`src/rtl/render_sequencer_pkg.sv`:
```
// Shared definitions for the frame render sequencer: default geometry,
// coordinate/colour widths and the sequencer state encoding.
package render_sequencer_pkg;

  localparam int H_ACTIVE_DEF = 320;
  localparam int V_ACTIVE_DEF = 240;
  localparam int COORD_W      = 9;
  localparam int RGB_W        = 16;

  typedef logic [COORD_W-1:0] coord_t;
  typedef logic [RGB_W-1:0]   rgb_t;

  typedef enum logic [2:0] {
    ST_IDLE,
    ST_LATCH,
    ST_SCAN,
    ST_DRAIN,
    ST_DONE
  } state_t;

endpackage

```
`src/rtl/render_sequencer_raster_counter.sv`:
```
// Raster-order x/y scan counter. x wraps at H_ACTIVE-1 and bumps y; the
// counter parks on the last pixel of the frame until cleared.
module raster_counter
  import render_sequencer_pkg::*;
#(
  parameter int H_ACTIVE = H_ACTIVE_DEF,
  parameter int V_ACTIVE = V_ACTIVE_DEF
) (
  input  logic   clk,
  input  logic   rst_n,
  input  logic   inc,
  input  logic   clr,
  output coord_t x,
  output coord_t y,
  output logic   at_last
);

  localparam coord_t X_LAST = coord_t'(H_ACTIVE - 1);
  localparam coord_t Y_LAST = coord_t'(V_ACTIVE - 1);

  assign at_last = (x == X_LAST) && (y == Y_LAST);

  // Advance in raster order on inc; clear has priority; hold on the last pixel.
  always_ff @(posedge clk or negedge rst_n) begin
    if (!rst_n) begin
      x <= '0;
      y <= '0;
    end else if (clr) begin
      x <= '0;
      y <= '0;
    end else if (inc && !at_last) begin
      if (x == X_LAST) begin
        x <= '0;
        y <= y + 1'b1;
      end else begin
        x <= x + 1'b1;
      end
    end
  end

endmodule

```
`src/rtl/render_sequencer.sv`:
```
// Frame sequencer: latches object positions once per frame, scans the
// renderer in raster order and streams registered pixels over valid/ready.
module render_sequencer
  import render_sequencer_pkg::*;
#(
  parameter int H_ACTIVE   = H_ACTIVE_DEF,
  parameter int V_ACTIVE   = V_ACTIVE_DEF,
  parameter bit CONTINUOUS = 1'b0
) (
  input  logic   clk,
  input  logic   rst_n,
  input  logic   start,
  input  coord_t ball_x_in,
  input  coord_t ball_y_in,
  input  coord_t paddle_1_y_in,
  input  coord_t paddle_2_y_in,
  output coord_t ball_x,
  output coord_t ball_y,
  output coord_t paddle_1_y,
  output coord_t paddle_2_y,
  output coord_t pixel_x,
  output coord_t pixel_y,
  input  rgb_t   pixel_rgb,
  output rgb_t   px_data,
  output logic   px_valid,
  input  logic   px_ready,
  output logic   px_last,
  output logic   busy,
  output logic   frame_done
);

  state_t state, state_next;
  logic   load, accept, cnt_inc, cnt_clr, at_last;

  // A new pixel may be registered whenever the output slot is empty or draining.
  assign load   = !px_valid || px_ready;
  assign accept = px_valid && px_ready;

  assign busy       = (state != ST_IDLE);
  assign frame_done = (state == ST_DONE);

  raster_counter #(
    .H_ACTIVE (H_ACTIVE),
    .V_ACTIVE (V_ACTIVE)
  ) u_counter (
    .clk     (clk),
    .rst_n   (rst_n),
    .inc     (cnt_inc),
    .clr     (cnt_clr),
    .x       (pixel_x),
    .y       (pixel_y),
    .at_last (at_last)
  );

  // State register.
  always_ff @(posedge clk or negedge rst_n) begin
    if (!rst_n) state <= ST_IDLE;
    else        state <= state_next;
  end

  // Next-state logic and counter control.
  always_comb begin
    state_next = state;
    cnt_inc    = 1'b0;
    cnt_clr    = 1'b0;
    case (state)
      ST_IDLE: begin
        if (start) state_next = ST_LATCH;
      end
      ST_LATCH: begin
        cnt_clr    = 1'b1;
        state_next = ST_SCAN;
      end
      ST_SCAN: begin
        if (load) begin
          cnt_inc = 1'b1;
          if (at_last) state_next = ST_DRAIN;
        end
      end
      ST_DRAIN: begin
        if (accept) begin
          cnt_clr    = 1'b1;
          state_next = ST_DONE;
        end
      end
      ST_DONE: begin
        cnt_clr    = 1'b1;
        state_next = CONTINUOUS ? ST_LATCH : ST_IDLE;
      end
      default: state_next = ST_IDLE;
    endcase
  end

  // Position latches: the renderer sees objects frozen for the whole frame.
  always_ff @(posedge clk or negedge rst_n) begin
    if (!rst_n) begin
      ball_x     <= '0;
      ball_y     <= '0;
      paddle_1_y <= '0;
      paddle_2_y <= '0;
    end else if (state == ST_LATCH) begin
      ball_x     <= ball_x_in;
      ball_y     <= ball_y_in;
      paddle_1_y <= paddle_1_y_in;
      paddle_2_y <= paddle_2_y_in;
    end
  end

  // Output pixel register; contents hold while a beat is stalled.
  always_ff @(posedge clk or negedge rst_n) begin
    if (!rst_n) begin
      px_data  <= '0;
      px_valid <= 1'b0;
      px_last  <= 1'b0;
    end else begin
      case (state)
        ST_SCAN: begin
          if (load) begin
            px_data  <= pixel_rgb;
            px_valid <= 1'b1;
            px_last  <= at_last;
          end
        end
        ST_DRAIN: begin
          if (accept) begin
            px_valid <= 1'b0;
            px_last  <= 1'b0;
          end
        end
        default: ;
      endcase
    end
  end

endmodule
```
`config.mk`:
```
export PLATFORM = ihp-sg13g2
export DESIGN_NAME = render_sequencer
export DESIGN_NICKNAME = d
export VERILOG_FILES = /design/src/rtl/render_sequencer_pkg.sv /design/src/rtl/render_sequencer_raster_counter.sv /design/src/rtl/render_sequencer.sv
export SDC_FILE = /design/constraint.sdc
export NUM_CORES = 1
export LEC_CHECK = 0
export ABC_AREA = 0
export BUFFER_PORTS_ARGS = -buffer_cell sg13g2_buf_2
export CORE_MARGIN = 20
export CORE_UTILIZATION = 45
export CTS_BUF_LIST = sg13g2_buf_4 sg13g2_buf_8 sg13g2_buf_16
export CTS_CLUSTER_DIAMETER = 40
export CTS_CLUSTER_SIZE = 7
export DETAILED_ROUTE_END_ITERATION = 10
export PLACE_DENSITY_LB_ADDON = 0.12
export SLEW_MARGIN = 20
export SYNTH_ARGS = -nofsm -noshare
export SYNTH_HDL_FRONTEND = slang
export SYNTH_SLANG_ARGS = --single-unit
```
`constraint.sdc`:
```
create_clock -name clk -period 1.2 [get_ports clk]
set_input_delay 0.06 -clock clk [delete_from_list [all_inputs] [get_ports clk]]
set_output_delay 0.06 -clock clk [all_outputs]
set_load 0.03 [all_outputs]
```
==> impl_metrics.yaml, run 1 <==
outcome:
  outcome: "finished, violations left"
  violations: "fanout limit"
timing:
  slew_headroom_pct: 86.88
  finalHoldViolations: 0
  skew_ps: 8.816
  rsz0062_at_grt: "true"
  drv_slew: 0
  tightestPinTransition_ps: 329.0
  fin_crit_ps: 1162
  max_freq_mhz: 860.6
  finalCritPeriodShare_pct: 96.84
  drv_fanout: 1
  setup_viol: 0
  timing.hold.ws_ps: 145.6
worst_setup_path:
  critical_path_cell_count: 6
  path_max_fanout: 5
  r2r_cells: 7
  rr_startpoint: "u_counter.x[8]"
  critical_path.slowest_cell: "dfrbpq_1"
  startpoint: "state[1]"
  slowest_delay_ps: 180
  worstPathCellList: "buf_2, nor2_2, nand2_2, buf_2, inv_2, buf_8"
  rrSetupSlack_ps: 50
  cp_top_family: "buffers and inverters"
  cp_num_buf_inv: 4
  crit_required_ps: 1140
  end_kind: "primary output"
  crit_path_frequent_cell: "buf_2"
  endpoint: "frame_done"
  worstPathArrival_ps: 1100
  worstReg2RegEnd: "u_counter.y[4]"
  crit_path_start_kind: "flop"
  critical_path_class: "flop to primary output"
drt:
  wl_metal2_um: 8393
  vias: 2764
  drt-initial-drc-count: 122
  wl_metal4_um: 124
  viasPerCell: 5.367
  dr.pass1.iters: 4
  route.metal3.wl_um: 5983
  drc: 0
  wl_per_cell_um: 28.16
  finalWirelength_um: 14500
  ant_nets: 0
logic_synthesis:
  synth_ff_type: "dfrbpq_1"
  synth_warnings: 1
  syn_inst: 252
  yosysSeqAreaShare_pct: 62.73
  synth-xor-area-share_pct: 1.735
  synth_comb_area_leader: "multiplexers"
  synthSimpleGateAreaFrac_pct: 11.99
  syn_nets: 308
  synth_area_um2: 5857
  post_synth.cell_area_avg_um2: 23.24
  synth_compound_area_share_pct: 3.685
  synth.distinct_cells: 29
  synth_mux_area_share_pct: 17.35
  synth_seq_cells: 75
die:
  start_util_pct: 46.97
  ios: 130
  die_height_um: 154.1
  die_x_um: 154.1
  rows: 29
  core_um2: 12470
  tap_cells: 0
  die-area_um2: 23740
layout:
  final_common_cell: "buf_2"
  stdcell_count: 515
  area_growth_pct: 56.54
  mostFrequentLayoutCells: "buf_2 (138), dfrbpq_1 (67), mux2_1 (56), dlygate4sd3_1 (55), buf_1 (42)"
  nFillCells: 504
  nets: 558
  drive_above_1_share_pct: 34.37
  fin_util_pct: 73.52
  diodes: 0
power:
  switching_share_pct: 18.06
  p_int_uw: 6003
  finalPower_uw: 7327
  power_density_nw_per_um2: 799.2
  p_sw_uw: 1324
  comb_power_share_pct: 10.0
  clockPowerShare_pct: 40.1
  p_leak_uw: 0.2976
  ir_drop_v: 0.01045
  pwr-share-seq_pct: 49.8
worst_hold_path:
  hp-class: "input port to flop"
  hold_path_depth: 3
cts:
  insertion_delay_ps: 460
  clock_path_buffers: 2
  path_clk_slew_ps: 40
  h-tree-depth: 4
  cts_tree: "built"
  clock-sinks: 75
  cts_buffers: 17
  cts_root_buffer: "buf_4"
global_route:
  antenna_found_initial: 0
  grt_overflow: 0
  grt_util_all_layers_pct: 8.393
  grt_max_degree: 17
  grt_pass1_vias: 2979
  grt_pass1_wl_um: 21720
placed_design:
  io_buffer_count: 129
  gp_congestion: 0.5436
  place_inst: 420
  hpwl_um: 10020
flow_run:
  cap_violations: 0
==> logic make-up after synthesis <==
kind of cell           after synthesis
XOR/XNOR                             7
buffers and inverters               19
flip-flops                          75
AO/OA/AOI/OAI                       22
AND/OR/NAND/NOR                     73
multiplexers                        56
==> layout make-up <==
type	count	area [um^2]	area share, %
Clock buffer	17	740.3	8.074
Multi-Input combinational cell	158	2047	22.32
Timing Repair Buffer	240	2555	27.86
Inverter	10	56.25	0.6135
Clock inverter	15	81.65	0.8906
Sequential cell	75	3689	40.23
==> worst min-delay path, cell delays in order <==
cell           delay, ps
dlygate4sd3_1        340
buf_2                 70
mux2_1                80
==> worst min path at each step <==
stage / startpoint / slack [ps] / end
after detailed placement: pixel_rgb[9] / 250 / px_data[9]
after CTS: paddle_2_y_in[7] / 140 / paddle_2_y[7]
after global placement: pixel_rgb[9] / 250 / px_data[9]
after floorplan: rst_n / 160 / ball_x[0]
after global routing: paddle_2_y_in[7] / 110 / paddle_2_y[7]
final: ball_y_in[3] / 150 / ball_y[3]
==> per-layer routing <==
metal	part of all wire, %	GRT usage (%)	up-vias
Metal5	0	0	-
Metal4	0.86	0	0
Metal3	41	11.96	30
Metal2	58	22.98	1267
Metal1	-	-	1467
==> through the flow <==
stage | worst slack, ps | cell area, um^2 | TNS (ps)
2_1_floorplan | -10.62 | 5870 | -38.85
3_3_place_gp | 90.64 | 7339 | 0
3_5_place_dp | 63.77 | 7339 | 0
4_1_cts | 6.336 | 9083 | 0
5_1_grt | -33.42 | 9168 | -103.4
6_report | 37.97 | 9168 | 0
==> synth_stat cells, types with 2 or more instances <==
library cell | count | area [um^2]
dfrbpq_1 | 75 | 3674
mux2_1 | 56 | 1016
nor2_1 | 15 | 108.9
o21ai_1 | 11 | 99.79
inv_1 | 10 | 54.43
nand2_1 | 10 | 72.58
nor3_1 | 8 | 72.58
nand3_1 | 7 | 63.50
a21oi_1 | 6 | 54.43
nand2b_1 | 6 | 54.43
nand4_1 | 6 | 65.32
xnor2_1 | 6 | 87.09
and3_1 | 5 | 63.50
buf_1 | 5 | 36.29
nor4_1 | 3 | 32.66
or3_1 | 3 | 38.10
a21o_1 | 2 | 25.40
a22oi_1 | 2 | 21.70
and2_1 | 2 | 18.14
and4_1 | 2 | 29.03
buf_2 | 2 | 18.14
nor2b_1 | 2 | 18.14
nor4_2 | 2 | 43.55
==> flip-flops by register name (all words and copies together), names as in the netlist <==
| signal | flops |
|---|---|
| px_last | 1 |
| paddle_1_y | 9 |
| px_data | 16 |
| ball_x | 9 |
| px_valid | 1 |
| ball_y | 9 |
| paddle_2_y | 9 |
| state | 3 |
| u_counter.y | 9 |
| u_counter.x | 9 |
==> power groups by stage <==
stage / combinational (uW) / clock [uW] / sequential, uW
2_1_floorplan: 205 / 0 / 3820
3_3_place_gp: 617 / 0 / 3680
3_5_place_dp: 623 / 0 / 3690
4_1_cts: 739 / 2990 / 3650
5_1_grt: 801 / 3090 / 3660
6_report: 736 / 2940 / 3650
==> repair_timing <==
action,CTS,global route
pin swaps,0,5
setup buffers,1,7
gates resized for setup,5,12
endpoints found under the setup margin,1,22
hold buffers,55,0
endpoints found under the hold margin,61,0
(Power assumes the default switching activity.)
==> inputs of run 2 (changes only) <==
--- a/config.mk
+++ b/config.mk
@@ -14,6 +14,7 @@
 export CTS_CLUSTER_SIZE = 7
 export DETAILED_ROUTE_END_ITERATION = 10
 export PLACE_DENSITY_LB_ADDON = 0.12
+export SETUP_SLACK_MARGIN = 0.5
 export SLEW_MARGIN = 20
 export SYNTH_ARGS = -nofsm -noshare
 export SYNTH_HDL_FRONTEND = slang
==> impl_metrics.yaml, run 2 (synthesized netlist as in run 1, its figures left out) <==
worst_setup_path:
  end_kind: "flop"
  worstPathArrival_ps: 1630
  crit_path_start_kind: "flop"
  path_max_fanout: 5
  critical_path_class: "flop to flop"
  crit_required_ps: 1520
placed_design:
  place_inst: 413
  hpwl_um: 9947
  io_buffer_count: 129
  dpl_cell_area_um2: 7301
  dp_slack_ps: -9.636
  gp_congestion: 0.5446
layout:
  top_register: "px_data"
  final_area_um2: 11720
  stdcell_count: 608
  final_common_cell: "buf_1"
  largest_register_ffs: 16
  diodes: 0
  nets: 651
  mostFrequentLayoutCells: "buf_1 (107), buf_8 (84), buf_2 (73), dfrbpq_2 (72), mux2_1 (56)"
  nFillCells: 204
  drive_above_1_share_pct: 47.04
  area_growth_pct: 100.1
timing:
  skew_ps: 4.718
  max_freq_mhz: 764.6
  finalSetupTns_ps: -520.2
  setup_viol: 11
  tightestPinTransition_ps: 322.8
  finalCritPeriodShare_pct: 109.0
  slew_headroom_pct: 87.13
  timing.hold.ws_ps: 165.1
  drv_fanout: 1
  fin_ws_ps: -107.9
  finalHoldViolations: 0
  fin_crit_ps: 1308
  drv_slew: 0
  rsz0062_at_grt: "true"
drt:
  drc: 0
  ant_nets: 0
  dr.pass1.iters: 4
  finalWirelength_um: 22560
  drt-initial-drc-count: 335
  wl_per_cell_um: 37.10
  viasPerCell: 6.104
  vias: 3711
global_route:
  grt_pass1_vias: 3427
  top_usage_layer: "Metal2"
  grt_overflow: 0
  grt_util_all_layers_pct: 10.14
  grt_use_metal4_pct: 0.07744
  grt_use_metal3_pct: 13.02
  grt_pass1_wl_um: 26430
  grt_max_degree: 17
  grtUsagemetal2_pct: 29.55
  antenna_found_initial: 0
outcome:
  outcome: "finished, violations left"
  violations: "fanout limit, setup timing"
die:
  rows: 29
  core_um2: 12470
  start_util_pct: 46.97
  die_x_um: 154.1
  die-area_um2: 23740
  ios: 130
  tap_cells: 0
  die_height_um: 154.1
cts:
  clock-sinks: 75
  h-tree-depth: 4
  clock_path_buffers: 2
  insertion_delay_ps: 450
  path_clk_slew_ps: 40
  cts_root_buffer: "buf_4"
  cts_buffers: 17
  cts_tree: "built"
power:
  power_density_nw_per_um2: 670.7
  ir_drop_v: 0.008186
  p_leak_uw: 0.2383
flow_run:
  cap_violations: 0
worst_hold_path:
  hp-class: "input port to flop"
-- run 2: changes by cell type in the layout (fill, tap and decap cells not counted), sizes merged --
cell  delta
buf     +93
-- run 2: area by class of cell --
type,instances,area (um^2),area share (%)
clock buffer,17,740.3,6.317
clock inverter,15,81.65,0.6967
inverter,10,56.25,0.4800
multi-input combinational,158,2145,18.30
sequential,75,3805,32.47
timing repair buffer,333,4892,41.74
-- run 2: critical path, cell delays in order (launching register included) --
cell and delay [ps]:
dfrbpq_2 210, nor2b_2 170, buf_1 110, and3_2 170
nand4_1 120, buf_2 130, o21ai_1 160, a21oi_1 120
-- run 2: what timing repair did --
item / CTS / global route
hold endpoints to repair: 69 / 0
resized for setup: 258 / 38
pin swaps: 17 / 13
setup buffers: 73 / 35
endpoints found under the setup margin: 149 / 157
hold buffers: 55 / 0
-- run 2: routing by layer --
layer / wire length, um / vias up
Metal4: 1788 / 0
Metal2: 12810 / 1835
Metal3: 7957 / 218
Metal5: 0 / -
Metal1: - / 1658
-- run 2: power by group --
part	total (uW)	switching (uW)	internal (uW)
clock network	3040	967	2070
logic	1080	432	643
registers	3750	138	3610
total	7860	1540	6320
-- run 2: final timing paths --
kind / start / end / slack [ps] / cells after the start
worst max-delay path: state[1] / u_counter.y[8] / -110 / 7
worst min-delay path: ball_x_in[4] / ball_x[4] / 170 / 3
worst max register to register: state[1] / u_counter.y[8] / -110 / 7
worst min register to register: ball_y[2] / ball_y[2] / 340 / 1
max in group asynchronous: rst_n / ball_x[8] / 520 / 4
min in group asynchronous: rst_n / ball_x[2] / 230 / 2
-- run 2: per-stage QoR --
step / power, uW / util [%]
after floorplan: 4049 / -
final: 7860 / 93.98
after detailed placement: 4326 / 58.55
after global placement: 4314 / 58.55
after global routing: 8033 / 93.98
after CTS: 7723 / 89.25
==> inputs of run 3 (changes only) <==
--- a/config.mk
+++ b/config.mk
@@ -13,7 +13,8 @@
 export CTS_CLUSTER_DIAMETER = 40
 export CTS_CLUSTER_SIZE = 7
 export DETAILED_ROUTE_END_ITERATION = 10
-export PLACE_DENSITY_LB_ADDON = 0.12
+export PLACE_DENSITY = 0.71
+export RECOVER_POWER = 100
 export SETUP_SLACK_MARGIN = 0.5
 export SLEW_MARGIN = 20
 export SYNTH_ARGS = -nofsm -noshare
==> constraint.sdc (replaced) <==
create_clock -name clk -period 1.7 [get_ports clk]
set_input_delay 0.085 -clock clk [delete_from_list [all_inputs] [get_ports clk]]
set_output_delay 0.085 -clock clk [all_outputs]
set_load 0.03 [all_outputs]
==> impl_metrics.yaml, run 3 (synthesized netlist as in run 1, its figures left out) <==
outcome:
  outcome: "finished, violations left"
  violations: "fanout limit"
layout:
  nets: 552
  mostFrequentLayoutCells: "buf_1 (120), dfrbpq_1 (64), buf_2 (58), mux2_1 (56), dlygate4sd3_1 (55)"
  area_growth_pct: 52.35
  stdcell_count: 507
  drive_above_1_share_pct: 19.13
  largest_register_ffs: 16
  final_common_cell: "buf_1"
  top_register: "px_data"
  diodes: 0
placed_design:
  io_buffer_count: 129
  gp_congestion: 0.5674
  hpwl_um: 9816
  dp_slack_ps: 353.9
  place_inst: 399
die:
  ios: 130
  die_height_um: 154.1
  die_x_um: 154.1
  die-area_um2: 23740
  start_util_pct: 46.97
  tap_cells: 0
  rows: 29
  core_um2: 12470
timing:
  skew_ps: 2.934
  finalCritPeriodShare_pct: 80.10
  slew_headroom_pct: 87.21
  finalSetupTns_ps: 0
  fin_crit_ps: 1362
  finalHoldViolations: 0
  setup_viol: 0
  drv_slew: 0
  tightestPinTransition_ps: 320.8
  fin_ws_ps: 338.3
  max_freq_mhz: 734.4
  drv_fanout: 1
  rsz0062_at_grt: "true"
cts:
  clock-sinks: 75
  cts_tree: "built"
  cts_root_buffer: "buf_4"
  insertion_delay_ps: 450
  cts_buffers: 17
  path_clk_slew_ps: 30
  h-tree-depth: 4
  clock_path_buffers: 2
worst_hold_path:
  hp-class: "input port to flop"
flow_run:
  cap_violations: 0
worst_setup_path:
  cp_top_family: "simple AND/OR/NAND/NOR gates"
  worstPathCellList: "nor2b_1, nand3_1, a21oi_1, nand3_1, mux2_1"
  worstPathArrival_ps: 1690
  crit_required_ps: 2030
  path_max_fanout: 6
  critical_path_class: "flop to flop"
  critical_path.slowest_cell: "a21oi_1"
  slowest_delay_ps: 320
  crit_path_start_kind: "flop"
  crit_path_frequent_cell: "nand3_1"
  end_kind: "flop"
  cp_num_buf_inv: 0
global_route:
  grt_util_all_layers_pct: 7.998
  antenna_found_initial: 0
  top_usage_layer: "Metal2"
  grt_overflow: 0
  grt_use_metal3_pct: 12.47
  grt_pass1_wl_um: 20950
  grt_max_degree: 17
  grt_pass1_vias: 2862
  grt_use_metal4_pct: 0
  grtUsagemetal2_pct: 20.48
drt:
  viasPerCell: 5.450
  vias: 2763
  drt-initial-drc-count: 95
  drc: 0
  wl_per_cell_um: 28.33
  finalWirelength_um: 14360
  ant_nets: 0
  dr.pass1.iters: 4
power:
  ir_drop_v: 0.004438
  power_density_nw_per_um2: 574.2
  p_leak_uw: 0.2982
## run 3: tightest hold or removal path, stage by stage
cell	delay, ps
dlygate4sd3_1	340
buf_2	70
mux2_1	80
## run 3: final timing paths
| check | startpoint | endpoint | slack, ps | cells after the start |
|---|---|---|---|---|
| setup / recovery | state[1] | u_counter.x[2] | 340 | 5 |
| hold / removal | pixel_rgb[2] | px_data[2] | 190 | 3 |
| setup reg to reg | state[1] | u_counter.x[2] | 340 | 5 |
| hold reg to reg | state[2] | state[0] | 290 | 1 |
| max in group asynchronous | rst_n | ball_x[1] | 820 | 4 |
| min in group asynchronous | rst_n | u_counter.x[7] | 340 | 2 |
## run 3: area by class of cell
| cell class | count | area, um^2 |
|---|---|---|
| clock buffers | 17 | 740.3 |
| inverters | 10 | 58.06 |
| fillers | 563 | 3547 |
| multi-input cells | 158 | 2041 |
| repair buffers | 234 | 2319 |
| flip-flops and latches | 75 | 3694 |
| clock inverters | 13 | 70.76 |
## run 3: per-layer routing
| layer | wire length [um] | vias to the layer above |
|---|---|---|
| Metal5 | 0 | - |
| Metal4 | 48 | 0 |
| Metal3 | 6348 | 20 |
| Metal2 | 7967 | 1290 |
| Metal1 | - | 1453 |
## run 3: power by group
group	switching, uW	total [uW]	internal [uW]
registers	63.2	2590	2520
clock network	592	2050	1460
logic	256	489	234
## run 3: timing repair
action | in CTS | in global routing
pin swaps | 3 | 20
endpoints found under the setup margin | 38 | 57
gates resized for setup | 8 | 22
setup buffers | 5 | 18
gates cloned | 0 | 0
endpoints found under the hold margin | 60 | 0
hold buffers | 55 | 0
## run 3: stage by stage
stage	total power (uW)	instance area [um^2]	utilization, %	hold WS, ps
after floorplan	2842	5870	-	182.0
after global placement	3018	7143	57.28	274.3
after detailed placement	3027	7143	57.28	274.5
after CTS	5168	8921	71.54	167.0
after global routing	5284	8923	71.56	175.3
final	5124	8923	71.56	190.8
